The PDK used here is IHP SG13G2 with a modified .lib file: the timing, capacitance and power values were changed, while the .lef, .gds and wire RC files are unchanged. All results below are for the modified .lib, and differ from what the original PDK gives.

$ cat src/rtl/wrr_arbiter_pkg.sv
// Shared types and default sizes for the weighted round-robin arbiter.
// Optional feature macro: WRR_ARBITER_LOCK_EN (adds a burst-extending lock input).
package wrr_arbiter_pkg;

  typedef enum logic [0:0] {ST_IDLE, ST_GRANT} wrr_state_t;

  localparam int DEFAULT_NUM_REQ      = 4;
  localparam int DEFAULT_WEIGHT_WIDTH = 3;

endpackage

$ cat src/rtl/wrr_arbiter_if.sv
// Requester-side bundle of the weighted round-robin arbiter.
// The master modport is the requester/resource side, slave is the arbiter.
// Optional feature macro: WRR_ARBITER_LOCK_EN (adds i__lock).
interface wrr_arbiter_if
  import wrr_arbiter_pkg::*;
#(
  parameter int NUM_REQ      = DEFAULT_NUM_REQ,
  parameter int WEIGHT_WIDTH = DEFAULT_WEIGHT_WIDTH
);
  localparam int ID_WIDTH = $clog2(NUM_REQ);

  logic [NUM_REQ*WEIGHT_WIDTH-1:0] i__weight;
  logic [NUM_REQ-1:0]              i__req;
  logic                            i__ack;
  logic                            o__valid;
  logic [NUM_REQ-1:0]              o__grant;
  logic [ID_WIDTH-1:0]             o__grant_id;
  logic [WEIGHT_WIDTH-1:0]         o__burst_count;
`ifdef WRR_ARBITER_LOCK_EN
  logic                            i__lock;

  modport master (
    output i__weight, i__req, i__ack, i__lock,
    input  o__valid, o__grant, o__grant_id, o__burst_count
  );
  modport slave (
    input  i__weight, i__req, i__ack, i__lock,
    output o__valid, o__grant, o__grant_id, o__burst_count
  );
`else
  modport master (
    output i__weight, i__req, i__ack,
    input  o__valid, o__grant, o__grant_id, o__burst_count
  );
  modport slave (
    input  i__weight, i__req, i__ack,
    output o__valid, o__grant, o__grant_id, o__burst_count
  );
`endif

endinterface

$ cat src/rtl/wrr_arbiter_counter_base.sv
// Generic wrapping up-counter used to count acks within a burst.
// Counts 0..i__max_count then wraps to 0 on the next increment.
module counter_base #(
  parameter int                     COUNT_WIDTH = 3,
  parameter logic [COUNT_WIDTH-1:0] INIT_VALUE  = '0
) (
  input  logic                   clk,
  input  logic                   reset,
  input  logic                   i__inc,
  input  logic [COUNT_WIDTH-1:0] i__max_count,
  output logic [COUNT_WIDTH-1:0] o__count,
  output logic                   o__at_max
);

  logic [COUNT_WIDTH-1:0] count_reg;

  // Increment on request, wrapping to zero once the maximum has been reached.
  always_ff @(posedge clk) begin
    if (reset) begin
      count_reg <= INIT_VALUE;
    end else if (i__inc) begin
      if (count_reg == i__max_count) begin
        count_reg <= '0;
      end else begin
        count_reg <= count_reg + 1'b1;
      end
    end
  end

  assign o__count  = count_reg;
  assign o__at_max = (count_reg == i__max_count);

endmodule

$ cat src/rtl/wrr_arbiter.sv
// Weighted round-robin arbiter: the grantee keeps the resource for weight+1
// accepted transfers, then the grant rotates to the next requester.
// Optional feature macro: WRR_ARBITER_LOCK_EN (i__lock suppresses burst end).
module wrr_arbiter
  import wrr_arbiter_pkg::*;
#(
  parameter int NUM_REQ      = DEFAULT_NUM_REQ,
  parameter int WEIGHT_WIDTH = DEFAULT_WEIGHT_WIDTH
) (
  input logic           clk,
  input logic           reset,
  wrr_arbiter_if.slave  bus
);
  localparam int ID_WIDTH = $clog2(NUM_REQ);

  wrr_state_t              state_reg;
  logic [ID_WIDTH-1:0]     ptr_reg;
  logic                    valid_reg;
  logic [NUM_REQ-1:0]      grant_reg;
  logic [ID_WIDTH-1:0]     id_reg;
  logic [WEIGHT_WIDTH-1:0] weight_reg;

  logic [WEIGHT_WIDTH-1:0] weight_field [NUM_REQ];
  logic [2*NUM_REQ-1:0]    req_dbl;
  logic [NUM_REQ-1:0]      req_rot;
  logic [ID_WIDTH-1:0]     pick_offset;
  logic [ID_WIDTH:0]       pick_sum;
  logic [ID_WIDTH-1:0]     pick_id;
  logic [NUM_REQ-1:0]      pick_onehot;
  logic [ID_WIDTH-1:0]     next_ptr;
  logic                    lock_active;
  logic                    ack_in_burst;
  logic                    burst_end;
  logic                    abandon;
  logic                    counter_rst;
  logic                    count_at_max;
  logic [WEIGHT_WIDTH-1:0] burst_count;

  // Split the packed weight bus into one field per requester.
  for (genvar gi = 0; gi < NUM_REQ; gi++) begin : g_weight
    assign weight_field[gi] = bus.i__weight[gi*WEIGHT_WIDTH +: WEIGHT_WIDTH];
  end

`ifdef WRR_ARBITER_LOCK_EN
  assign lock_active = bus.i__lock;
`else
  assign lock_active = 1'b0;
`endif

  // An ack that lands on the last quantum slot ends the burst unless locked;
  // a dropped request without an ack abandons it (lock never blocks that).
  assign ack_in_burst = bus.i__ack & valid_reg;
  assign burst_end    = ack_in_burst & count_at_max & ~lock_active;
  assign abandon      = valid_reg & ~bus.i__ack & ~bus.i__req[id_reg];
  assign counter_rst  = reset | abandon;
  assign next_ptr     = (id_reg == ID_WIDTH'(NUM_REQ-1)) ? '0 : id_reg + 1'b1;

  // Rotate requests so ptr sits at bit 0, take the lowest set bit, rotate back.
  always_comb begin
    req_dbl     = {bus.i__req, bus.i__req} >> ptr_reg;
    req_rot     = req_dbl[NUM_REQ-1:0];
    pick_offset = '0;
    for (int i = NUM_REQ - 1; i >= 0; i--) begin
      if (req_rot[i]) pick_offset = ID_WIDTH'(i);
    end
    pick_sum = {1'b0, ptr_reg} + {1'b0, pick_offset};
    if (pick_sum >= (ID_WIDTH+1)'(NUM_REQ)) begin
      pick_sum = pick_sum - (ID_WIDTH+1)'(NUM_REQ);
    end
    pick_id     = pick_sum[ID_WIDTH-1:0];
    pick_onehot = {{(NUM_REQ-1){1'b0}}, 1'b1} << pick_id;
  end

  // Grant FSM: issue a grant from IDLE, return to IDLE on burst end or abandon.
  always_ff @(posedge clk) begin
    if (reset) begin
      state_reg  <= ST_IDLE;
      ptr_reg    <= '0;
      valid_reg  <= 1'b0;
      grant_reg  <= '0;
      id_reg     <= '0;
      weight_reg <= '0;
    end else begin
      case (state_reg)
        ST_IDLE: begin
          if (|bus.i__req) begin
            state_reg  <= ST_GRANT;
            valid_reg  <= 1'b1;
            grant_reg  <= pick_onehot;
            id_reg     <= pick_id;
            weight_reg <= weight_field[pick_id];
          end
        end
        ST_GRANT: begin
          if (burst_end || abandon) begin
            state_reg <= ST_IDLE;
            valid_reg <= 1'b0;
            grant_reg <= '0;
            ptr_reg   <= next_ptr;
          end
        end
        default: state_reg <= ST_IDLE;
      endcase
    end
  end

  counter_base #(
    .COUNT_WIDTH (WEIGHT_WIDTH),
    .INIT_VALUE  ('0)
  ) u_burst_counter (
    .clk          (clk),
    .reset        (counter_rst),
    .i__inc       (ack_in_burst),
    .i__max_count (weight_reg),
    .o__count     (burst_count),
    .o__at_max    (count_at_max)
  );

  assign bus.o__valid       = valid_reg;
  assign bus.o__grant       = grant_reg;
  assign bus.o__grant_id    = id_reg;
  assign bus.o__burst_count = burst_count;

endmodule

$ cat src/flat_wrapper.sv
// flat-port wrapper written by rule: the top's interface ports become plain ports
module wrr_arbiter_flat import wrr_arbiter_pkg::*;
#(
  parameter int NUM_REQ      = DEFAULT_NUM_REQ,
  parameter int WEIGHT_WIDTH = DEFAULT_WEIGHT_WIDTH
)
  (clk, reset, bus_i__weight, bus_i__req, bus_i__ack, bus_o__valid, bus_o__grant, bus_o__grant_id, bus_o__burst_count);
  wrr_arbiter_if #(.NUM_REQ(NUM_REQ), .WEIGHT_WIDTH(WEIGHT_WIDTH)) bus_i ();
  input logic clk;
  input logic reset;
  input wire logic [$bits(bus_i.i__weight)-1:0] bus_i__weight;
  input wire logic [$bits(bus_i.i__req)-1:0] bus_i__req;
  input wire logic [$bits(bus_i.i__ack)-1:0] bus_i__ack;
  output wire logic [$bits(bus_i.o__valid)-1:0] bus_o__valid;
  output wire logic [$bits(bus_i.o__grant)-1:0] bus_o__grant;
  output wire logic [$bits(bus_i.o__grant_id)-1:0] bus_o__grant_id;
  output wire logic [$bits(bus_i.o__burst_count)-1:0] bus_o__burst_count;
  assign bus_i.i__weight = bus_i__weight;
  assign bus_i.i__req = bus_i__req;
  assign bus_i.i__ack = bus_i__ack;
  assign bus_o__valid = bus_i.o__valid;
  assign bus_o__grant = bus_i.o__grant;
  assign bus_o__grant_id = bus_i.o__grant_id;
  assign bus_o__burst_count = bus_i.o__burst_count;
  wrr_arbiter #(.NUM_REQ(NUM_REQ), .WEIGHT_WIDTH(WEIGHT_WIDTH)) u_core (.clk(clk), .reset(reset), .bus(bus_i));
endmodule
$ cat config.mk
export PLATFORM = ihp-sg13g2
export DESIGN_NAME = wrr_arbiter_flat
export DESIGN_NICKNAME = d
export VERILOG_FILES = /design/src/rtl/wrr_arbiter_pkg.sv /design/src/rtl/wrr_arbiter_if.sv /design/src/rtl/wrr_arbiter_counter_base.sv /design/src/rtl/wrr_arbiter.sv /design/src/flat_wrapper.sv
export SDC_FILE = /design/constraint.sdc
export NUM_CORES = 1
export LEC_CHECK = 0
export ABC_AREA = 1
export BUFFER_PORTS_ARGS = -buffer_cell sg13g2_buf_2
export CELL_PAD_IN_SITES_DETAIL_PLACEMENT = 2
export CELL_PAD_IN_SITES_GLOBAL_PLACEMENT = 2
export CORE_UTILIZATION = 33
export DETAILED_ROUTE_END_ITERATION = 6
export LIB_FILES = /design/modified/sg13g2_stdcell_typ_1p20V_25C.lib
export MAX_ROUTING_LAYER = Metal4
export PLACE_DENSITY_LB_ADDON = 0.1
export SYNTH_ARGS = -nofsm -noshare
export SYNTH_HDL_FRONTEND = slang
export SYNTH_SLANG_ARGS = --single-unit
$ cat constraint.sdc
create_clock -name clk -period 2.5 [get_ports clk]
set_clock_uncertainty 0.15 [all_clocks]
set_input_delay 0.5 -clock clk [delete_from_list [all_inputs] [get_ports clk]]
set_output_delay 0.5 -clock clk [all_outputs]
set_load 0.02 [all_outputs]
$ cat ihp-sg13g2_excerpts/config.mk
# Excerpt of ihp-sg13g2/config.mk
# The design's config.mk overrides what is set with ?=.
export DONT_USE_CELLS += \
sg13g2_lgcp_1 \
sg13g2_sighold \
sg13g2_slgcp_1 \
sg13g2_dfrbp_2
export IO_PLACER_V ?= Metal2
export IO_PLACER_H ?= Metal3
export MIN_ROUTING_LAYER    ?= Metal2
export MAX_ROUTING_LAYER    ?= Metal5
$ cat ihp-sg13g2_excerpts/tech.lef
# Excerpt of ihp-sg13g2/lef/sg13g2_tech.lef
LAYER Metal1
  TYPE ROUTING ;
  DIRECTION HORIZONTAL ;
  PITCH 0.42 ;
  WIDTH 0.16 ;
END Metal1
LAYER Metal2
  TYPE ROUTING ;
  DIRECTION VERTICAL ;
  PITCH 0.48 ;
  WIDTH 0.20 ;
END Metal2
LAYER Metal3
  TYPE ROUTING ;
  DIRECTION HORIZONTAL ;
  PITCH 0.42 ;
  WIDTH 0.20 ;
END Metal3
LAYER Metal4
  TYPE ROUTING ;
  DIRECTION VERTICAL ;
  PITCH 0.48 ;
  WIDTH 0.20 ;
END Metal4
LAYER Metal5
  TYPE ROUTING ;
  DIRECTION HORIZONTAL ;
  PITCH 0.42 ;
  WIDTH 0.20 ;
END Metal5
# Excerpt of ihp-sg13g2/lef/sg13g2_stdcell.lef
SITE CoreSite
  CLASS CORE ;
  SIZE 0.48 BY 3.78 ;
END CoreSite
$ cat ihp-sg13g2_excerpts/setRC.tcl
# Excerpt of ihp-sg13g2/setRC.tcl
# Resistance in kohm and capacitance in pF, per um of wire. Final timing uses extracted values instead.
set_layer_rc -layer Metal2 -resistance 2.53519E-03 -capacitance 1.69121E-04
set_layer_rc -layer Metal3 -resistance 1.54329E-03 -capacitance 1.82832E-04
set_layer_rc -layer Metal4 -resistance 6.31424E-04 -capacitance 1.66454E-04
set_layer_rc -layer Metal5 -resistance 6.84051E-04 -capacitance 8.57431E-05
set_wire_rc -signal -resistance 2.07259E-03 -capacitance 1.73072E-04
set_wire_rc -clock -resistance 2.48603E-03 -capacitance 1.44812E-04
$ cat ihp-sg13g2_excerpts/modified/cells.lib
/* modified .lib: these are not the original PDK's values */
/* An excerpt, not the whole library; the values are the modified ones that the flow read. It holds,
   for a selection of cell families, the type with the most total area after synthesis of run 1. It
   also covers part of the worst setup path after synthesis of run 1. Some of that path's arcs have
   their delay table, with only the index points near the path's slews and loads. The other tables
   are samples, cut to their first index points. Everything else is left out. */
/* /design/modified/sg13g2_stdcell_typ_1p20V_25C.lib (modified) */
library (sg13g2_stdcell_typ_1p20V_25C) {
  delay_model : table_lookup;
  capacitive_load_unit (1,pf);
  leakage_power_unit : "1pW";
  time_unit : "1ns";
  voltage_unit : "1V";
  input_threshold_pct_fall : 50;
  input_threshold_pct_rise : 50;
  nom_voltage : 1.2;
  output_threshold_pct_fall : 50;
  output_threshold_pct_rise : 50;
  slew_lower_threshold_pct_fall : 20;
  slew_lower_threshold_pct_rise : 20;
  slew_upper_threshold_pct_fall : 80;
  slew_upper_threshold_pct_rise : 80;
  power_lut_template (POWER_7x7ds1) {
    variable_1 : input_transition_time;
    variable_2 : total_output_net_capacitance;
  }
  lu_table_template (TIMING_DELAY_7x7ds1) {
    variable_1 : input_net_transition;
    variable_2 : total_output_net_capacitance;
  }
  power_lut_template (passive_POWER_7x1ds1) {
    variable_1 : input_transition_time;
  }
  cell (sg13g2_a21oi_1) {
    area : 9.072;
    cell_leakage_power : 155.689;
    pin (Y) {
      direction : "output";
      function : "!((A1*A2)+B1)";
      timing () {
        related_pin : "A1";
        timing_sense : negative_unate;
        timing_type : combinational;
        cell_rise (TIMING_DELAY_7x7ds1) {
          index_1 ("0.0186, 0.0966");
          index_2 ("0.001, 0.0234, 0.039");
          values ( \
            "0.0455029, 0.173342, 0.260674", \
            "0.0704684, 0.204827, 0.29257" \
          );
        }
      }
      internal_power () {
        related_pin : "B1";
        rise_power (POWER_7x7ds1) {
          index_1 ("0.0186, 0.0966");
          index_2 ("0.001, 0.0234, 0.039");
          values ( \
            "0.00158744, 0.00190417, 0.00187495", \
            "0.00154536, 0.00172801, 0.00176201" \
          );
        }
      }
    }
    pin (A1) {
      direction : "input";
      capacitance : 0.00337559;
    }
    pin (A2) {
      direction : "input";
      capacitance : 0.00341543;
    }
    pin (B1) {
      direction : "input";
      capacitance : 0.00322368;
    }
  }
  cell (sg13g2_and2_1) {
    area : 9.072;
    cell_leakage_power : 214.672;
    pin (X) {
      direction : "output";
      function : "(A*B)";
      timing () {
        related_pin : "A";
        timing_sense : positive_unate;
        timing_type : combinational;
        cell_rise (TIMING_DELAY_7x7ds1) {
          index_1 ("0.0186, 0.0966, 0.174");
          index_2 ("0.001, 0.0234, 0.039");
          values ( \
            "0.0775681, 0.158046, 0.209178", \
            "0.11523, 0.196847, 0.24789", \
            "0.139945, 0.222528, 0.273836" \
          );
        }
      }
    }
    pin (A) {
      direction : "input";
      capacitance : 0.00358501;
    }
    pin (B) {
      direction : "input";
      capacitance : 0.00357593;
    }
  }
  cell (sg13g2_buf_16) {
    area : 45.36;
    cell_leakage_power : 1967.25;
    pin (X) {
      direction : "output";
      function : "A";
    }
    pin (A) {
      direction : "input";
      capacitance : 0.0225059;
    }
  }
  cell (sg13g2_buf_8) {
    area : 23.5872;
    pin (X) {
      direction : "output";
      function : "A";
      timing () {
        related_pin : "A";
        timing_sense : positive_unate;
        timing_type : combinational;
        cell_rise (TIMING_DELAY_7x7ds1) {
          index_1 ("0.0966, 0.174");
          index_2 ("0.001, 0.1872, 0.312");
          values ( \
            "0.123656, 0.221357, 0.279065", \
            "0.156124, 0.256418, 0.314002" \
          );
        }
      }
    }
    pin (A) {
      direction : "input";
      capacitance : 0.0113068;
    }
  }
  cell (sg13g2_dfrbpq_1) {
    area : 48.9888;
    cell_leakage_power : 556.462;
    pin (Q) {
      direction : "output";
      function : "IQ";
      timing () {
        related_pin : "CLK";
        timing_sense : non_unate;
        timing_type : rising_edge;
        cell_rise (TIMING_DELAY_7x7ds1) {
          index_1 ("0.0186, 0.0966, 0.174");
          index_2 ("0.001, 0.0234, 0.039, 0.0648");
          values ( \
            "0.267294, 0.378861, 0.452931, 0.575829", \
            "0.33154, 0.44409, 0.518359, 0.640645", \
            "0.375434, 0.487777, 0.562027, 0.684294" \
          );
        }
      }
    }
    pin (CLK) {
      direction : "input";
      capacitance : 0.00393295;
      internal_power () {
        rise_power (passive_POWER_7x1ds1) {
          index_1 ("0.0186, 0.0966");
          values ( \
            "0.0109363, 0.0105539" \
          );
        }
      }
    }
    pin (D) {
      direction : "input";
      capacitance : 0.00201586;
    }
    pin (RESET_B) {
      direction : "input";
      capacitance : 0.00722306;
    }
    ff (IQ,IQN) {
      clear : "RESET_B'";
      clocked_on : "CLK";
      next_state : "D";
    }
  }
  cell (sg13g2_inv_1) {
    area : 5.4432;
    cell_leakage_power : 91.3546;
    pin (Y) {
      direction : "output";
      function : "!(A)";
    }
    pin (A) {
      direction : "input";
      capacitance : 0.00421515;
    }
  }
  cell (sg13g2_inv_2) {
    area : 7.2576;
    pin (Y) {
      direction : "output";
      function : "!(A)";
      timing () {
        related_pin : "A";
        timing_sense : negative_unate;
        timing_type : combinational;
        cell_fall (TIMING_DELAY_7x7ds1) {
          index_1 ("0.174, 0.3294");
          index_2 ("0.001, 0.0468");
          values ( \
            "0.0519843, 0.18294", \
            "0.0652587, 0.24427" \
          );
        }
      }
    }
    pin (A) {
      direction : "input";
      capacitance : 0.00834207;
    }
  }
  cell (sg13g2_nand2_1) {
    area : 7.2576;
    cell_leakage_power : 130.805;
    pin (Y) {
      direction : "output";
      function : "!(A*B)";
      timing () {
        related_pin : "B";
        timing_sense : negative_unate;
        timing_type : combinational;
        cell_rise (TIMING_DELAY_7x7ds1) {
          index_1 ("0.0186, 0.0966, 0.174");
          index_2 ("0.001, 0.0234");
          values ( \
            "0.0338932, 0.115503", \
            "0.0668628, 0.170845", \
            "0.0844005, 0.215168" \
          );
        }
      }
    }
    pin (A) {
      direction : "input";
      capacitance : 0.00395372;
    }
    pin (B) {
      direction : "input";
      capacitance : 0.00408002;
    }
  }
  cell (sg13g2_nor2_1) {
    area : 7.2576;
    cell_leakage_power : 163.359;
    pin (Y) {
      direction : "output";
      function : "!(A+B)";
      internal_power () {
        related_pin : "B";
        rise_power (POWER_7x7ds1) {
          index_1 ("0.0186, 0.0966");
          index_2 ("0.001, 0.0234");
          values ( \
            "0.00161027, 0.00191146", \
            "0.00155014, 0.00172886" \
          );
        }
      }
    }
    pin (A) {
      direction : "input";
      capacitance : 0.00422655;
    }
    pin (B) {
      direction : "input";
      capacitance : 0.00405749;
    }
  }
  cell (sg13g2_nor2b_2) {
    area : 12.7008;
    pin (Y) {
      direction : "output";
      function : "!(A+!B_N)";
      timing () {
        related_pin : "B_N";
        timing_sense : positive_unate;
        timing_type : combinational;
        cell_rise (TIMING_DELAY_7x7ds1) {
          index_1 ("0.0186, 0.0966, 0.174");
          index_2 ("0.001, 0.0468");
          values ( \
            "0.0856275, 0.23324", \
            "0.127077, 0.274818", \
            "0.154595, 0.303201" \
          );
        }
      }
    }
    pin (A) {
      direction : "input";
      capacitance : 0.00788359;
    }
    pin (B_N) {
      direction : "input";
      capacitance : 0.00372585;
    }
  }
  cell (sg13g2_o21ai_1) {
    area : 9.072;
    cell_leakage_power : 183.628;
    pin (Y) {
      direction : "output";
      function : "!((A1+A2)*B1)";
      timing () {
        related_pin : "A1";
        timing_sense : negative_unate;
        timing_type : combinational;
        cell_rise (TIMING_DELAY_7x7ds1) {
          index_1 ("0.0186, 0.0966, 0.174");
          index_2 ("0.001, 0.0234, 0.039");
          values ( \
            "0.106278, 0.355567, 0.526265", \
            "0.151604, 0.407091, 0.578238", \
            "0.181076, 0.451186, 0.62296" \
          );
        }
      }
    }
    pin (A1) {
      direction : "input";
      capacitance : 0.00414701;
    }
    pin (A2) {
      direction : "input";
      capacitance : 0.00410894;
    }
    pin (B1) {
      direction : "input";
      capacitance : 0.00394784;
    }
  }
  cell (sg13g2_tiehi) {
    area : 7.2576;
    cell_leakage_power : 120.197;
    pin (L_HI) {
      direction : "output";
      function : "1";
    }
  }
  cell (sg13g2_xnor2_1) {
    area : 14.5152;
    cell_leakage_power : 451.859;
    pin (Y) {
      direction : "output";
      function : "!(A^B)";
      timing () {
        related_pin : "B";
        timing_sense : non_unate;
        timing_type : combinational;
        cell_rise (TIMING_DELAY_7x7ds1) {
          index_1 ("0.0966, 0.174");
          index_2 ("0.001, 0.0234, 0.039");
          values ( \
            "0.069404, 0.198925, 0.282013", \
            "0.0857321, 0.230457, 0.314437" \
          );
        }
      }
    }
    pin (A) {
      direction : "input";
      capacitance : 0.00584666;
    }
    pin (B) {
      direction : "input";
      capacitance : 0.00529184;
    }
  }
}
Results with the modified .lib:
# Word-level counts from Yosys, hierarchy flattened
# Index checks and enable logic that the tools add are counted.
# op_classes
bitwise_logic,9
mux,21
magnitude_cmp,3
eq_ne,4
n_addsub,4
reduce_logical,5
shift,2
# op_table
cell,count
2-bit two-way mux,6
3-bit two-way mux,3
4-bit two-way mux,2
4-bit case mux with 2 select lines,1
8-bit by 2-bit right shift with 4-bit output,1
3-bit binary-select mux with 2-bit select,1
"3-bit >= comparator, second input constant",2
2-bit AND reduction,3
1-bit two-way mux,5
1-bit AND,4
1-bit case mux with 2 select lines,2
4-bit OR reduction,1
"1-bit by 2-bit << shifter with 4-bit output, first input constant",1
2-bit by 2-bit adder with 3-bit output,1
"3-bit by 1-bit adder with 3-bit output, second input constant",1
3-bit == test,1
"2-bit by 3-bit less-than comparator with 1-bit output, second input constant",1
1-bit inverter,3
2-bit inverter with 3-bit output,1
"2-bit by 1-bit adder with 2-bit output, second input constant",1
1-bit binary-select mux with 2-bit select,1
"2-bit == test, second input constant",1
"2-bit by 1-bit inequality test with 1-bit output, second input constant",1
"2-bit inequality test, second input constant",1
3 further kinds,3
# word_totals
wordCells,55
out_inout_bits,10
reg_bits,16
in_bits,19

# Longest topological paths before layout
# Gate-level depths: netlist of run 1.
# depth
ltp_word,12
ltp_mapped,13
depth_no_buf,13

# Modules after synthesis
# A second synthesis of run 1 with hierarchy kept.
# unflattened
hier_cells,175
area_unflattened_um2,2126.4
# modules_own_cells
mod,seq_area_each_um2,area_per_inst_um2,cells_per_inst,n_inst
wrr_arbiter,636.9,1763.5,149,1
counter_base,147.0,362.9,26,1

# Worst setup path before layout of run 1
# No wires, ideal clock.
# synth_timing
path_type,reg-to-reg
from,register u_core.ptr_reg[0]
to,register u_core.weight_reg[0]
path_stages_with_launch,14
slack_ps,503
arrival_time_ps,1634
path_buffers,1
synth_period_minus_slack_ps,1997
setup_ps,212
t_required_ps,2138
cell_sequence,dfrbpq_1 -> inv_2 -> nand2_2 -> nand2_2 -> inv_2 -> nand2_1 -> nand2_1 -> nor2b_2 -> xnor2_1 -> buf_8 -> nand3_1 -> nand2_1 -> nor2_1 -> a21oi_1
# synth_between
elab_chain_len,12
word_cells_on_any_way,13
cone_classes,2 x add/sub; 1 x order compare; 1 x shift; 8 x mux; 1 x bitwise
# synth_lines
element,line,rtl
"start, declared",wrr_arbiter.sv:17,logic [ID_WIDTH-1:0] ptr_reg;
"start signal, assigned",wrr_arbiter.sv:99,ptr_reg <= next_ptr;
8-bit by 2-bit right shift with 4-bit output,wrr_arbiter.sv:60,"req_dbl = {bus.i__req, bus.i__req} >> ptr_reg;"
2-bit two-way mux (4 in series),wrr_arbiter.sv:64,if (req_rot[i]) pick_offset = ID_WIDTH'(i);
2-bit by 2-bit adder with 3-bit output (*),wrr_arbiter.sv:66,"pick_sum = {1'b0, ptr_reg} + {1'b0, pick_offset};"
3-bit >= comparator / 2-bit by 1-bit subtractor with 2-bit output (equally long branches),"wrr_arbiter.sv:67, wrr_arbiter.sv:68",
2-bit two-way mux (*),wrr_arbiter.sv:67,if (pick_sum >= (ID_WIDTH+1)'(NUM_REQ)) begin
2-bit inverter with 3-bit output (not written as such) (*),wrr_arbiter.sv:91,weight_reg <= weight_field[pick_id];
3-bit binary-select mux with 2-bit select (*),wrr_arbiter.sv:91,
3-bit two-way mux (not written as such) (*) (2 in series),wrr_arbiter.sv:91,
"end signal, assigned",wrr_arbiter.sv:91,
"end, declared",wrr_arbiter.sv:21,logic [WEIGHT_WIDTH-1:0] weight_reg;
# Every way passes the cells marked *; elsewhere a longest branch is shown, timed or not. The select of a mux whose other input is x is not followed.
# A chain may end at the register's enable or synchronous reset.

# Worst setup path after layout of run 1
# Same ends and word-level chain as after synthesis.

# Use of the excerpt's cells after synthesis of run 1
# synth_cell_usage
cell,count,total_area_um2
dfrbpq_1,16,783.8
a21oi_1,25,226.8
nor2_1,22,159.7
nand2_1,18,130.6
inv_1,22,119.8
xnor2_1,8,116.1
buf_16,1,45.4
inv_2,4,29.0
buf_8,1,23.6
o21ai_1,2,18.1
nor2b_2,1,12.7
and2_1,1,9.1
tiehi,1,7.3
other types (13),41,426.3
total,163,2108.3

# Cell delays on the worst setup path before layout of run 1
# No wires, ideal clock.
# synth_path_start
path_type,reg-to-reg
launch_clock_arrival_ns,0.0000
# synth_path_arcs
cell,arc,edges,input_transition_ns,fanout,output_load_pF,cell_delay_ns
dfrbpq_1,CLK->Q,rise->rise,0.0000,2,0.0314,0.4012
inv_2,A->Y,rise->fall,0.2310,6,0.0329,0.1604
nand2_2,A->Y,fall->rise,0.1159,2,0.0111,0.0801
nand2_2,A->Y,rise->fall,0.0645,1,0.0082,0.0739
inv_2,A->Y,fall->rise,0.0572,2,0.0075,0.0447
nand2_1,A->Y,rise->fall,0.0361,1,0.0039,0.0614
nand2_1,A->Y,fall->rise,0.0747,1,0.0038,0.0611
nor2b_2,B_N->Y,rise->rise,0.0619,3,0.0184,0.1648
xnor2_1,B->Y,rise->rise,0.1082,1,0.0115,0.1336
buf_8,A->X,rise->rise,0.1228,10,0.0422,0.1565
nand3_1,B->Y,rise->fall,0.0510,1,0.0039,0.1052
nand2_1,B->Y,fall->rise,0.1029,1,0.0042,0.0834
nor2_1,A->Y,rise->fall,0.0601,1,0.0034,0.0500
a21oi_1,A1->Y,fall->rise,0.0403,1,0.0020,0.0582
# synth_path_end
arrival_time_ns,1.6345
t_required_ns,2.1378
slack_ns,0.5033

Results with the modified .lib:
==> results of run 1 <==
==> power breakdown <==
part | internal [W] | switching, W | total [W]
registers | 0.000369 | 0.0000146 | 0.000384
clock network | 0.0000521 | 0.0000767 | 0.000129
logic | 0.0000444 | 0.000112 | 0.000157
total | 0.000466 | 0.000203 | 0.000670
==> logic make-up (layout without fill, tap and decap cells) <==
| kind of cell | Yosys count | count (layout) |
|---|---|---|
| other | 1 | 16 |
| DFF | 16 | 16 |
| and+or+nand+nor | 76 | 76 |
| AOI/OAI and AO/OA | 32 | 32 |
| buffers and inverters | 29 | 64 |
| xor gates and xnor gates | 9 | 9 |
==> cells in the final DEF (no fill, tap or decap), drive strengths merged <==
| master | netlist | layout |
|---|---|---|
| xor2 | 1 | 1 |
| o21ai | 2 | 2 |
| nor2 | 28 | 28 |
| nor2b | 5 | 5 |
| nor4 | 2 | 2 |
| inv | 26 | 26 |
| dfrbpq | 16 | 16 |
| nand3b | 1 | 1 |
| buf | 3 | 38 |
| tiehi | 1 | 16 |
| nand2 | 24 | 24 |
| a21oi | 28 | 28 |
| and2 | 1 | 1 |
| a22oi | 2 | 2 |
| xnor2 | 8 | 8 |
| nand3 | 6 | 6 |
| nand2b | 1 | 1 |
| nor3 | 7 | 7 |
| nand4 | 1 | 1 |
==> synth_stat cells, types with 2 or more instances <==
| library cell | n |
|---|---|
| sg13g2_nand2_2 | 6 |
| sg13g2_a21oi_2 | 3 |
| sg13g2_a21oi_1 | 25 |
| sg13g2_nor2_1 | 22 |
| sg13g2_inv_2 | 4 |
| sg13g2_nand3_1 | 6 |
| sg13g2_dfrbpq_1 | 16 |
| sg13g2_o21ai_1 | 2 |
| sg13g2_nor4_1 | 2 |
| sg13g2_a22oi_1 | 2 |
| sg13g2_nor3_1 | 7 |
| sg13g2_nor2b_1 | 4 |
| sg13g2_nor2_2 | 6 |
| sg13g2_inv_1 | 22 |
| sg13g2_xnor2_1 | 8 |
| sg13g2_nand2_1 | 18 |
==> worst max path at each step <==
| stage | startpoint | end | slack, ns | cells after the start |
|---|---|---|---|---|
| 2_1_floorplan | u_core.ptr_reg[0]$_SDFFE_PP0P_ | u_core.weight_reg[0]$_SDFFE_PP0P_ | 0.50 | 13 |
| 5_1_grt | u_core.ptr_reg[0]$_SDFFE_PP0P_ | u_core.weight_reg[0]$_SDFFE_PP0P_ | 0.02 | 12 |
| 4_1_cts | u_core.ptr_reg[0]$_SDFFE_PP0P_ | u_core.weight_reg[1]$_SDFFE_PP0P_ | 0.12 | 12 |
| 3_5_place_dp | bus_i__req[2] | u_core.bus.o__grant[2]$_SDFFE_PP0P_ | 0.13 | 10 |
| 6_report | u_core.ptr_reg[0]$_SDFFE_PP0P_ | u_core.weight_reg[0]$_SDFFE_PP0P_ | 0.22 | 12 |
| 3_3_place_gp | bus_i__req[2] | u_core.bus.o__grant[3]$_SDFFE_PP0P_ | 0.19 | 10 |
==> layout make-up <==
cell class	instances	area, um2
clock buffer	5	72.6
fill	447	3460
inverter	26	149
multi-input combinational	117	1100
sequential	16	786
tie	16	116
timing repair buffer	33	308
==> tightest hold or removal path: stages <==
cell and delay (ns):
sg13g2_buf_2 0.07, sg13g2_a21oi_1 0.07, sg13g2_a21oi_1 0.06
==> per-stage QoR <==
step	setup slack (ns)	hold slack, ns
after global routing	0.0222	0.334
after detailed placement	0.126	0.343
after CTS	0.118	0.335
after global placement	0.189	0.332
final	0.224	0.339
after floorplan	0.503	0.318
==> timing repair <==
action | CTS | global route
hold buffers | 0 | 0
endpoints found under the hold margin | 0 | 0
setup endpoints to repair | 0 | 6
gates resized for setup | 0 | 2
==> layer usage <==
layer	wire, um	up-vias	global-route usage, %
Metal1	-	618	-
Metal2	2890	532	15.0
Metal3	2160	9	9.03
Metal4	28	0	0
Metal5	0	-	-
==> summary by stage, run 1 <==
Pwr
The post-route total power is about 0.00067 W. The largest voltage drop on the vdd net is ~0.0021 V. The leakage power summed over all cells is 429 nW. The areal power density over the cells is 265 nW/um2.

Worst setup path
The gate family responsible for the most delay along the worst path is buffers and inverters. In this run the register-to-register setup slack is 0.22 ns. The launching point of the worst reg2reg path is u_core.ptr_reg[0]$_SDFFE_PP0P_.

The maximum net fanout on the critical path is 8. The total buffers and inverters traversed by the critical path is 3. The arrival time at the worst endpoint is 2.20 ns. The worst setup path is of the reg -> reg kind. STA classifies the critical path startpoint as a flop.

The worst setup path is captured at a flop. The endpoint required time on the critical path is 2.42 ns. The critical path's largest stage delay is 0.42 ns. Among the stages of the critical path, the cell type that occurs most often is sg13g2_a21oi_1. The worst register-to-register path ends at u_core.weight_reg[0]$_SDFFE_PP0P_. The largest individual stage delay along the critical path comes from the cell sg13g2_dfrbpq_2. The signal on the critical path passes through buf_8 > nor2_2 > inv_1 > a21oi_1 > nor2_1 > a21oi_1 > nor2b_2 > xnor2_1 > buf_1 > nor2_1 > a21oi_1 > a21oi_1. Measured in cells, the most critical reg-to-reg path has a length of 12.

Synthesis
After synthesis, flip-flops and latches occupy a little under two fifths of the total area. The synthesized netlist devotes between 10 and 15% of its cell area to compound gates. Synthesis produced 163 cells. The most area-hungry cell type in the Yosys netlist is sg13g2_dfrbpq_1.

The primary flip-flop cell chosen by synthesis mapping is sg13g2_dfrbpq_1. The top-area cell type share of the netlist area is 37.2%. The synthesized netlist occupies a cell area of 2110 um2. The xor and xnor fraction of the mapped netlist area is 6.20%. The number of unique standard cell types used by synthesis is 26. Ranked by total cell area, the synthesized netlist is headed by sg13g2_dfrbpq_1 (37%), sg13g2_a21oi_1 (11%), sg13g2_nor2_1 (7.6%). The total of warnings raised by yosys is 1.

After Yosys synthesis, and, or, nand and nor cells account for 30.9% of the synthesized area. In the synthesized netlist, mux cells make up 0% of the area. After synthesis the netlist holds a flip-flop and latch count of 16. After synthesis, the largest family of logic cells by area is simple AND/OR/NAND/NOR gates. After synthesis, the mean cell area works out to 12.9 um2.

STA
Setup repair after global routing left no endpoint under its margin. At the pin with the least slew margin, the transition time is 0.367 ns. The number of pins with negative max-slew slack in the final report is 0.

The normalized max-slew margin is 85.4%. The maximum clock rate is 439 MHz. The final-report hold violation count is 0. The share of the cycle needed by the critical path after routing is 91.0%. The worst path needs 2.28 ns of the cycle, external delays included. Setup violations remaining at the end of the flow were counted as 0.

Setup total negative slack on the finished layout was measured at 0 ns. The max-fanout violation count is 0.

Drt
The number of DRC violations after detailed routing is 0. After detailed routing, the number of vias per cell comes to 5.44. The mean routed wirelength per cell is 23.9 um. The number of iterations in the first detailed-routing pass is 3. Summing over every cut layer, the via total after detailed routing is 1159.

The first-iteration detailed-routing DRC count is 54. The total wire length after detailed routing is ~5.1 mm. The detail route stage leaves a number of antenna-violating nets equal to 0.

Final layout
The cell area after layout is 2530 um2. The layout overhead on the synthesized area is 19.9%. The net count of the finished layout is 234. The number of antenna diodes in the final layout is 0. The share of cells above drive strength 1 is between 20% and 30%. The register with the most flip-flops in the layout has 4 of them. For this run, the number of standard cells in the final layout without fillers is 213. The core occupancy in the finished layout is 42.2%.

Die
In this run the standard cell core region covers 5990 um2. The number of standard-cell rows in the floorplan is 20. For this design the top-level I/O count stands at 29. The total number of tap cells is 0. The floorplan step set the die height to 115 um. The initial cell density of the core is 35.2%. In this run the horizontal extent of the chip is 115 um.

The total die area is 13200 um2.

GRT
The global router's overall resource usage is between 8 and 9%. Global routing finished with a remaining overflow of 0. The initial antenna violation count came to 0.

The number of global-route vias before repair came to between 1000 and 1500. The first-pass GRT wire length is 8.42 mm. The largest net degree at the start of global routing is 9.

Clocking
CTS built an H-tree with a depth of 2. In this run, CTS created clock tree buffers numbering 5. The TritonCTS clock tree is built. The later pin in the worst-skew pair is clocked with a latency of 0.27 ns. Clock-pin slew was measured on the worst setup and hold paths at 0.06 ns. The CTS sink count is 16. The clock passes through at most 2 buffers. After clock tree synthesis, the setup repair step added 0 buffers. Clock tree synthesis selected as its root buffer the cell sg13g2_buf_4.

Place
Routability-driven placement finished with a final weighted congestion of 0.632. Buffers placed on the I/O ports in this run total 28. The placed instances occupy a cell area of 2450 um2.

The instance count after placement with tap cells included is 208. The wire-length estimate of the detail-placed layout is 4.21 mm.

Outcome
The flow ran to the end, and the final reports show no timing, DRC or antenna violations.

Hold path
The startpoint identified for the worst hold timing path is bus_i__weight[8]. The sink of the worst hold path is u_core.weight_reg[2]$_SDFFE_PP0P_. The type of the tightest min-delay check is in -> reg.

The number of cells on the worst hold path is 3.

Run
The tool flagged a number of max-cap violations equal to 0.
Note: power is estimated with default switching activity, not from simulation.
==> inputs of run 2 (changes only) <==
--- a/config.mk
+++ b/config.mk
@@ -9,11 +9,13 @@
 export BUFFER_PORTS_ARGS = -buffer_cell sg13g2_buf_2
 export CELL_PAD_IN_SITES_DETAIL_PLACEMENT = 2
 export CELL_PAD_IN_SITES_GLOBAL_PLACEMENT = 2
-export CORE_UTILIZATION = 33
+export CORE_MARGIN = 22
+export CORE_UTILIZATION = 32
 export DETAILED_ROUTE_END_ITERATION = 6
 export LIB_FILES = /design/modified/sg13g2_stdcell_typ_1p20V_25C.lib
 export MAX_ROUTING_LAYER = Metal4
 export PLACE_DENSITY_LB_ADDON = 0.1
 export SYNTH_ARGS = -nofsm -noshare
 export SYNTH_HDL_FRONTEND = slang
+export SYNTH_HIERARCHICAL = 1
 export SYNTH_SLANG_ARGS = --single-unit
Results with the modified .lib:
==> run 2 against run 1 <==
Compared with the run above:
- critical path depth shrank 1
- area after synthesis is 0.86% higher
- power increased by 12%
- die area increased by 19%
- clock power rose by 3%
==> summary by stage, run 2 <==
Outcome
The run finished with clean final reports.

STA
The clock period minus worst slack is roughly 2.3 ns. Setup repair after global routing left no endpoint under its margin. Hold is met by 0.343 ns. After layout, the worst setup slack is 0.211 ns. Measured against its own limit, the worst slew margin works out to just under 90%. The total negative setup slack is 0 ns.

In the finished design, the share of the clock period the worst path needs comes to between 90 and 100%. The max-fanout violation count is 0. The maximum clock rate is between 400 and 500 MHz. The number of pins with negative max-slew slack in the final report is 0. The pin slew with the least headroom to its limit is 0.319 ns. The final-report hold violation count was 0.

The final number of setup-violating endpoints is 0.

GRT
The global router's overall resource usage is 7.01%. Entering global routing, the biggest net connects 9 pins. The number of global-route vias before repair is 1366.

The final global-route overflow total is 0. The initial antenna violation count is 0. The first global-routing pass estimated 8.65 mm of wire.

Drt
In this run, the number of DRC markers left after iteration 0 of detailed routing was 76. In the routed layout, each cell is associated on average with a via count of 5.42. The count of antenna-violating nets left after detailed routing is 0. The mean routed wirelength per cell is 23.6 um. For this block, the via count after detailed routing is about 1200. The total wire length after detailed routing is between 5 and 6 mm. The number of iterations in the first detailed-routing pass is 4. In the routed design, unresolved DRC markers number 0.

Final layout
The top cell types in the final layout, fill and taps aside, are sg13g2_a21oi_1 (32), sg13g2_buf_2 (29), sg13g2_inv_1 (29), sg13g2_nand2_1 (22), sg13g2_nor2_1 (20). In the final layout, the share of cells above drive strength 1 is 21.9%. The flip-flop count of the largest register, all copies and words added is 4. The antenna cell count is 0.

Cells fill 40.5% of the core in the end. After the last flow step, the layout net total stands at roughly 250. The layout overhead on the synthesized area is 22.7%. The most common cell after layout, fill and taps aside is sg13g2_a21oi_1.

Die
The initial cell density of the core is 33.0%. The total number of tap cells is 0. Row generation in the floorplan step produced 21 rows. The total I/O pin count is 29. The area of the core is around 6400 um2. The y dimension of the die is 126 um. The die covers 15800 um2.

The die width is 126 um.

Worst setup path
The element type at the critical path end is a flop. The worst setup path is of the reg -> reg kind. The endpoint required time on the critical path is about 2.4 ns. The number of cells on the worst reg-to-reg path is 11. The critical path's largest stage delay is 0.43 ns. The critical path's most frequent cell is sg13g2_a21oi_1. The setup slack of the most critical reg-to-reg path is 0.21 ns. Traced cell by cell, the critical path runs through buf_2 > nand2_1 > a21oi_1 > nor2_1 > a21oi_1 > a21oi_1 > nor2_2 > xor2_1 > nor2_2 > a21oi_1 > a21oi_1. STA classifies the critical path startpoint as a flop. On the critical path, the stage with the largest delay is an instance of sg13g2_dfrbpq_2. The gate family responsible for the most delay along the worst path is simple AND/OR/NAND/NOR gates. The end of the worst register-to-register path is u_core/weight_reg[1]$_SDFFE_PP0P_. The total buffers and inverters traversed by the critical path is 1. The arrival time at the worst endpoint is 2.20 ns. The maximum net fanout on the critical path is 7. The worst register-to-register path begins at u_core/ptr_reg[0]$_SDFFE_PP0P_.

Place
Once detailed placement completed, the half-perimeter wirelength came to 4.43 mm. The placer congestion estimate is 0.652. The number of I/O port buffers is 28. Before CTS, the worst setup slack after placement is 0.0397 ns.

Synthesis
The portion of the post-synthesis area used by sequential elements is 36.9%. In this run the mean area of a mapped cell was ~12 um2. Yosys printed 5 warnings. The top-area cell type share of the netlist area is 36.9%. The most common cell in the synthesized netlist is sg13g2_a21oi_1. The register bit count reported by yosys is 16.

The number of unique standard cell types used by synthesis is 25. The commonest cells after synthesis are sg13g2_a21oi_1 (32), sg13g2_inv_1 (29), sg13g2_nand2_1 (22), sg13g2_nor2_1 (22), sg13g2_dfrbpq_1 (16). In the post-synthesis netlist, the biggest area contributors are sg13g2_dfrbpq_1 (37%), sg13g2_a21oi_1 (14%), sg13g2_nand2_1 (7.5%). For this run, the leading register cell type out of synthesis is sg13g2_dfrbpq_1. The most area-hungry cell type in the Yosys netlist is sg13g2_dfrbpq_1.

The gate count of the mapped netlist is 175. The post-synthesis instance area is approximately 2100 um2.

Pwr
Dividing total power by cell area gives a power density of 288 nW/um2. The post-route total power is between 0.0007 and 0.0008 W. The leakage power summed over all cells is around 470 nW. The largest voltage drop on the vdd net is 0.00551 V.

Clocking
The count of H-tree levels built during CTS is 2. The CTS sink count is 16. In this run the deepest clock path goes through 2 buffers. The number of buffers inserted during clock tree synthesis is 5. The tree is rooted in a sg13g2_buf_4.

TritonCTS built the clock tree. The clock-pin slew of the registers on the worst-case setup and hold paths is 0.06 ns. The clock insertion delay at the later pin of the skew report is 0.27 ns.

Hold path
The worst min-delay path startpoint is bus_i__weight[6]. The type of the tightest min-delay check is in -> reg. For hold timing, the worst endpoint is u_core/weight_reg[0]$_SDFFE_PP0P_. The worst hold path was traced through 3 stages.

Run
Max-cap violations in this run came to 0.
==> run 2: cell count changes after synthesis, moves of 2 or more <==
| cell | delta |
|---|---|
| sg13g2_a21oi_1 | +7 |
| sg13g2_a21oi_2 | -3 |
| sg13g2_inv_1 | +7 |
| sg13g2_inv_2 | -2 |
| sg13g2_nand2_1 | +4 |
| sg13g2_nand2_2 | -2 |
| sg13g2_nor2_2 | -2 |
| sg13g2_nor2b_1 | +4 |
| sg13g2_xnor2_1 | -3 |
| sg13g2_xor2_1 | +2 |
==> run 2: final cells by class <==
cell class	count	area, um2
fillers	485	3830
tie cells	16	116
clock buffers	5	72.6
flip-flops and latches	16	786
repair buffers	36	330
multi-input cells	124	1130
inverters	31	172
==> run 2: worst max-delay path by stage <==
stage	cells past startpoint	slack, ns	from	to
final	11	0.21	u_core/ptr_reg[0]$_SDFFE_PP0P_	u_core/weight_reg[1]$_SDFFE_PP0P_
after global routing	13	0.03	u_core/ptr_reg[0]$_SDFFE_PP0P_	u_core/weight_reg[1]$_SDFFE_PP0P_
after CTS	12	0.11	u_core/ptr_reg[0]$_SDFFE_PP0P_	u_core/weight_reg[1]$_SDFFE_PP0P_
after detailed placement	12	0.04	u_core/ptr_reg[0]$_SDFFE_PP0P_	u_core/weight_reg[1]$_SDFFE_PP0P_
after global placement	10	0.18	bus_i__req[1]	u_core/weight_reg[2]$_SDFFE_PP0P_
after floorplan	9	0.54	u_core/bus.o__grant_id[0]$_SDFFE_PP0P_	u_core/bus.o__grant[0]$_SDFFE_PP0P_
==> run 2: cell families (layout without fill, tap and decap cells) <==
logic type | after synthesis | in the layout | share of synthesized area, %
and+or+nand+nor | 80 | 80 | 31.7
AOI/OAI and AO/OA | 36 | 36 | 15.7
buffers and inverters | 33 | 72 | 9.56
DFF | 16 | 16 | 36.9
xor gates and xnor gates | 8 | 8 | 5.46
other | 2 | 16 | 0.683
==> run 2: worst register-to-register path, delay by kind of cell, from the launching register on <==
| family | cells | stage delay, ns |
|---|---|---|
| AND/OR/NAND/NOR | 4 | 0.58 |
| buffers and inverters | 1 | 0.24 |
| AO/OA/AOI/OAI | 5 | 0.49 |
| flip-flops | 1 | 0.43 |
| XOR/XNOR | 1 | 0.19 |
==> run 2: metal layers <==
metal   vias to the layer above  GRT usage, %  routed length (um)
Metal1                      656             -                   -
Metal2                      562          13.4                2940
Metal3                       17          7.48                2340
Metal4                        0             0                  94
Metal5                        -             -                   0
==> run 2: power breakdown <==
group | internal (W) | total [W] | switching, W
clock network | 0.0000522 | 0.000133 | 0.0000807
logic | 0.0000650 | 0.000221 | 0.000155
registers | 0.000380 | 0.000397 | 0.0000175
==> run 2: what timing repair did <==
action                                 4_1_cts  5_1_grt
hold buffers                                 0        0
setup endpoints to repair                    1        3
endpoints found under the hold margin        0        0
setup buffers                                0        1
resized for setup                            1        2
gates cloned                                 0        0
pin swaps                                    0        1
==> run 2: stage by stage <==
step	instance area, um2	instances
2_1_floorplan	2230	189
3_3_place_gp	2500	222
3_5_place_dp	2500	222
4_1_cts	2580	227
5_1_grt	2610	228
6_report	2610	228
==> inputs of run 3 (changes only) <==
--- a/config.mk
+++ b/config.mk
@@ -7,15 +7,14 @@
 export LEC_CHECK = 0
 export ABC_AREA = 1
 export BUFFER_PORTS_ARGS = -buffer_cell sg13g2_buf_2
-export CELL_PAD_IN_SITES_DETAIL_PLACEMENT = 2
-export CELL_PAD_IN_SITES_GLOBAL_PLACEMENT = 2
 export CORE_MARGIN = 22
-export CORE_UTILIZATION = 32
+export CORE_UTILIZATION = 45
 export DETAILED_ROUTE_END_ITERATION = 6
 export LIB_FILES = /design/modified/sg13g2_stdcell_typ_1p20V_25C.lib
 export MAX_ROUTING_LAYER = Metal4
-export PLACE_DENSITY_LB_ADDON = 0.1
+export PLACE_DENSITY = 0.68
 export SYNTH_ARGS = -nofsm -noshare
 export SYNTH_HDL_FRONTEND = slang
 export SYNTH_HIERARCHICAL = 1
 export SYNTH_SLANG_ARGS = --single-unit
+export TNS_END_PERCENT = 50
Results with the modified .lib:
==> run 3 against run 2 <==
Compared with the run above:
- largest cell class unchanged
- critical endpoint unchanged
- critical path depth stayed put
- highest routed layer unchanged
- sequential power hardly changed
- register-to-register slack worse by 0.03 ns
==> summary by stage, run 3 (synthesis results as in run 2) <==
Outcome
The flow ran to the end, and the final reports show no timing, DRC or antenna violations.

STA
The number of pins with negative max-slew slack in the final report is 0. Setup repair after global routing left no endpoint under its margin. The normalized max-slew margin is 82.3%.

The final-report hold violation count is 0. The smallest setup slack after layout is approximately 0.19 ns. In the final timing run, aggregate negative setup slack is 0 ns.

The clock period could shrink to 2.31 ns. The final number of setup-violating endpoints is 0. After layout, the worst path uses 92.6% of the clock period. At the pin with the least slew margin, the transition time is 0.444 ns. For this run, the top clock speed supported by timing is between 400 and 500 MHz. The max-fanout violation count is 0.

Pwr
The switching power share of the total is 33.2%. The leakage power summed over all cells is approximately 270 nW. Per report_power, the clock group accounts for 14.2% of the total. Combinational logic is responsible for between 20% and 30% of the overall power. The power dissipated by switching net loads is 0.000230 W. The areal power density over the cells is 273 nW/um2.

The largest voltage drop on the vdd net is 0.00141 V. Registers are responsible for 56.8% of the overall power. The internal power component is 0.000463 W.

Clocking
The H-tree generated during clock tree synthesis spans 2 levels. The number of buffers inserted during clock tree synthesis is 5. The clock reaches the later pin of the worst-skew pair after 0.28 ns. The clock root buffer master is sg13g2_buf_2.

TritonCTS built the clock tree. No sink is reached through more buffers than the 2 on the longest clock path. The count of hold-fix buffers inserted at cts is 0.

The clock net in this run drives a total of 16 sinks. The clock-pin slew of the registers on the worst-case setup and hold paths is approximately 0.080 ns.

Worst setup path
At the worst endpoint, the arrival time is 2.23 ns. The number of buffers and inverters on the critical path is 1. The number of logic stages on the critical path including buffering is 11.

The critical path's largest stage delay is 0.42 ns. The endpoint required time on the critical path is 2.42 ns. The critical path goes through buf_4 > nand2_1 > a21oi_1 > nor2_1 > a21oi_1 > nor2b_1 > nor2_2 > xor2_1 > nor2_1 > a21oi_1 > a21oi_1. The number of cells on the worst reg-to-reg path is 11. The maximum net fanout on the critical path is 8. The critical path's most frequent cell is sg13g2_a21oi_1. The critical path launch point type is a flop. The slowest cell on the critical path is sg13g2_dfrbpq_2. The critical path in this run is classified as reg -> reg. The gate family responsible for the most delay along the worst path is simple AND/OR/NAND/NOR gates. The worst setup path is captured at a flop.

Drt
The number of iterations in the first detailed-routing pass is 4. In the final routing, the length of wire on Metal2 measures roughly 2.3 mm. After detailed routing, the number of remaining DRC violations is 0. The mean routed wirelength per cell is slightly below 20 um. The count of nets left with antenna violations once routing finished came out at 0. The total Metal3 wirelength after detailed routing is 1.98 mm.

The sum of Metal4 wire segment lengths after detailed routing is 136 um. Using the TritonRoute via totals, the vias-per-cell ratio works out to 5.25. The first-iteration detailed-routing DRC count is 90. The final layout contains routed wiring with a total length of 4.40 mm. The routed layout has 1181 vias.

Die
Tap insertion was completed with 0 tapcells. The y dimension of the die is between 100 and 150 um. The floorplan step set the die width to 113 um. The area of the core is 4670 um2. The number of standard-cell rows in the floorplan is 18. For this configuration, the core starts out at a cell density of a little under half. The total die area is 12700 um2. The total I/O pin count is 29.

Place
During placement, the flow inserted port buffers numbering 28. The detailed placer's ending HPWL is 3.66 mm. At the placement stage, the worst setup path has a slack of between 0.09 and 0.1 ns. Counting tap cells, the placed design contains a total of 220 instances. The post-place instance area is 2490 um2. At the end of routability-driven placement, the weighted congestion stood at 0.696.

Final layout
The number of standard cells in the final layout excluding fillers is 225. In the layout the commonest cells are sg13g2_buf_2 (33), sg13g2_a21oi_1 (32), sg13g2_inv_1 (29), sg13g2_nor2_1 (22), sg13g2_nand2_1 (22). The register with the most flip-flops in the layout has 4 of them. The most common cell after layout, fill and taps aside is sg13g2_buf_2.

The area used by multi-input combinational logic is 1120 um2. The total number of nets in the final design is 246. After routing the design area is 2540 um2.

The sequential cell area is 786 um2. The layout has 302 filler cells. The repair_antennas step left the layout with diodes totalling 0. From synthesis to final layout, the design area changed by 19.5%. Of the cells placed in the final design, the portion with a size suffix greater than 1 is 20.9%.

Cells fill 54.4% of the core in the end.

GRT
Global routing used 7.25% of the available tracks. Summed over all layers, the global routing overflow is 0. The number of global-route vias before repair was ~1200.

The initial antenna violation count is 0. The first global-routing pass estimated ~7.2 mm of wire. The largest net degree at the start of global routing is 9.

Hold path
The worst hold path passes through 2 cells. The type of the tightest min-delay check is in -> reg.

Run
Max-cap violations in this run came to 0.
==> run 3: changes by cell type in the layout (fill, tap and decap cells not counted) <==
cell,change
sg13g2_buf_8,-1
sg13g2_buf_2,+4
sg13g2_buf_4,-4
sg13g2_buf_1,-2
sg13g2_nor2_1,+2
sg13g2_nor2_2,-2
==> run 3: final timing paths <==
check | end | slack [ns] | start
hold / removal | u_core/ptr_reg[1]$_SDFFE_PP0P_ | 0.32 | reset
hold reg to reg | u_core/bus.o__grant[1]$_SDFFE_PP0P_ | 0.39 | u_core/bus.o__grant[1]$_SDFFE_PP0P_
setup reg to reg | u_core/weight_reg[1]$_SDFFE_PP0P_ | 0.19 | u_core/ptr_reg[0]$_SDFFE_PP0P_
setup / recovery | u_core/weight_reg[1]$_SDFFE_PP0P_ | 0.19 | u_core/ptr_reg[0]$_SDFFE_PP0P_
==> run 3: worst reg2reg max path, stage delays in order (launching register included) <==
cell and delay [ns]:
sg13g2_dfrbpq_2 0.42, sg13g2_buf_4 0.23, sg13g2_nand2_1 0.13, sg13g2_a21oi_1 0.11, sg13g2_nor2_1 0.09, sg13g2_a21oi_1 0.10
sg13g2_nor2b_1 0.18, sg13g2_nor2_2 0.14, sg13g2_xor2_1 0.14, sg13g2_nor2_1 0.22, sg13g2_a21oi_1 0.11, sg13g2_a21oi_1 0.10
==> run 3: area by class of cell <==
class	count	share of cell area, %
clock buffers	5	1.78
multi-input cells	124	44.3
tie cells	16	4.57
repair buffers	33	11.7
flip-flops and latches	16	30.9
inverters	31	6.78
==> run 3: per-layer routing <==
layer,share of wire (%),GRT usage [%],vias to the layer above
Metal4,3.1,0,0
Metal3,45,8.30,30
Metal1,-,-,647
Metal2,52,13.1,504
Metal5,0,-,-
==> run 3: repair_timing <==
action	in CTS	in global routing
endpoints found under the hold margin	0	0
gates resized for setup	0	2
setup buffers	0	0
endpoints found under the setup margin	0	4
==> run 3: power groups by stage <==
stage,combinational (W),sequential [W],clock [W]
final,0.000201,0.000394,0.0000984
after global routing,0.000226,0.000396,0.000109
after CTS,0.000200,0.000394,0.000102
after detailed placement,0.000198,0.000402,0
after global placement,0.000194,0.000401,0
after floorplan,0.000139,0.000408,0
==> run 3: through the flow <==
stage               hold slack, ns  power (W)
floorplan                    0.315   0.000547
global placement             0.340   0.000595
detailed placement           0.352   0.000600
CTS                          0.316   0.000696
global route                 0.303   0.000732
finish                       0.322   0.000693
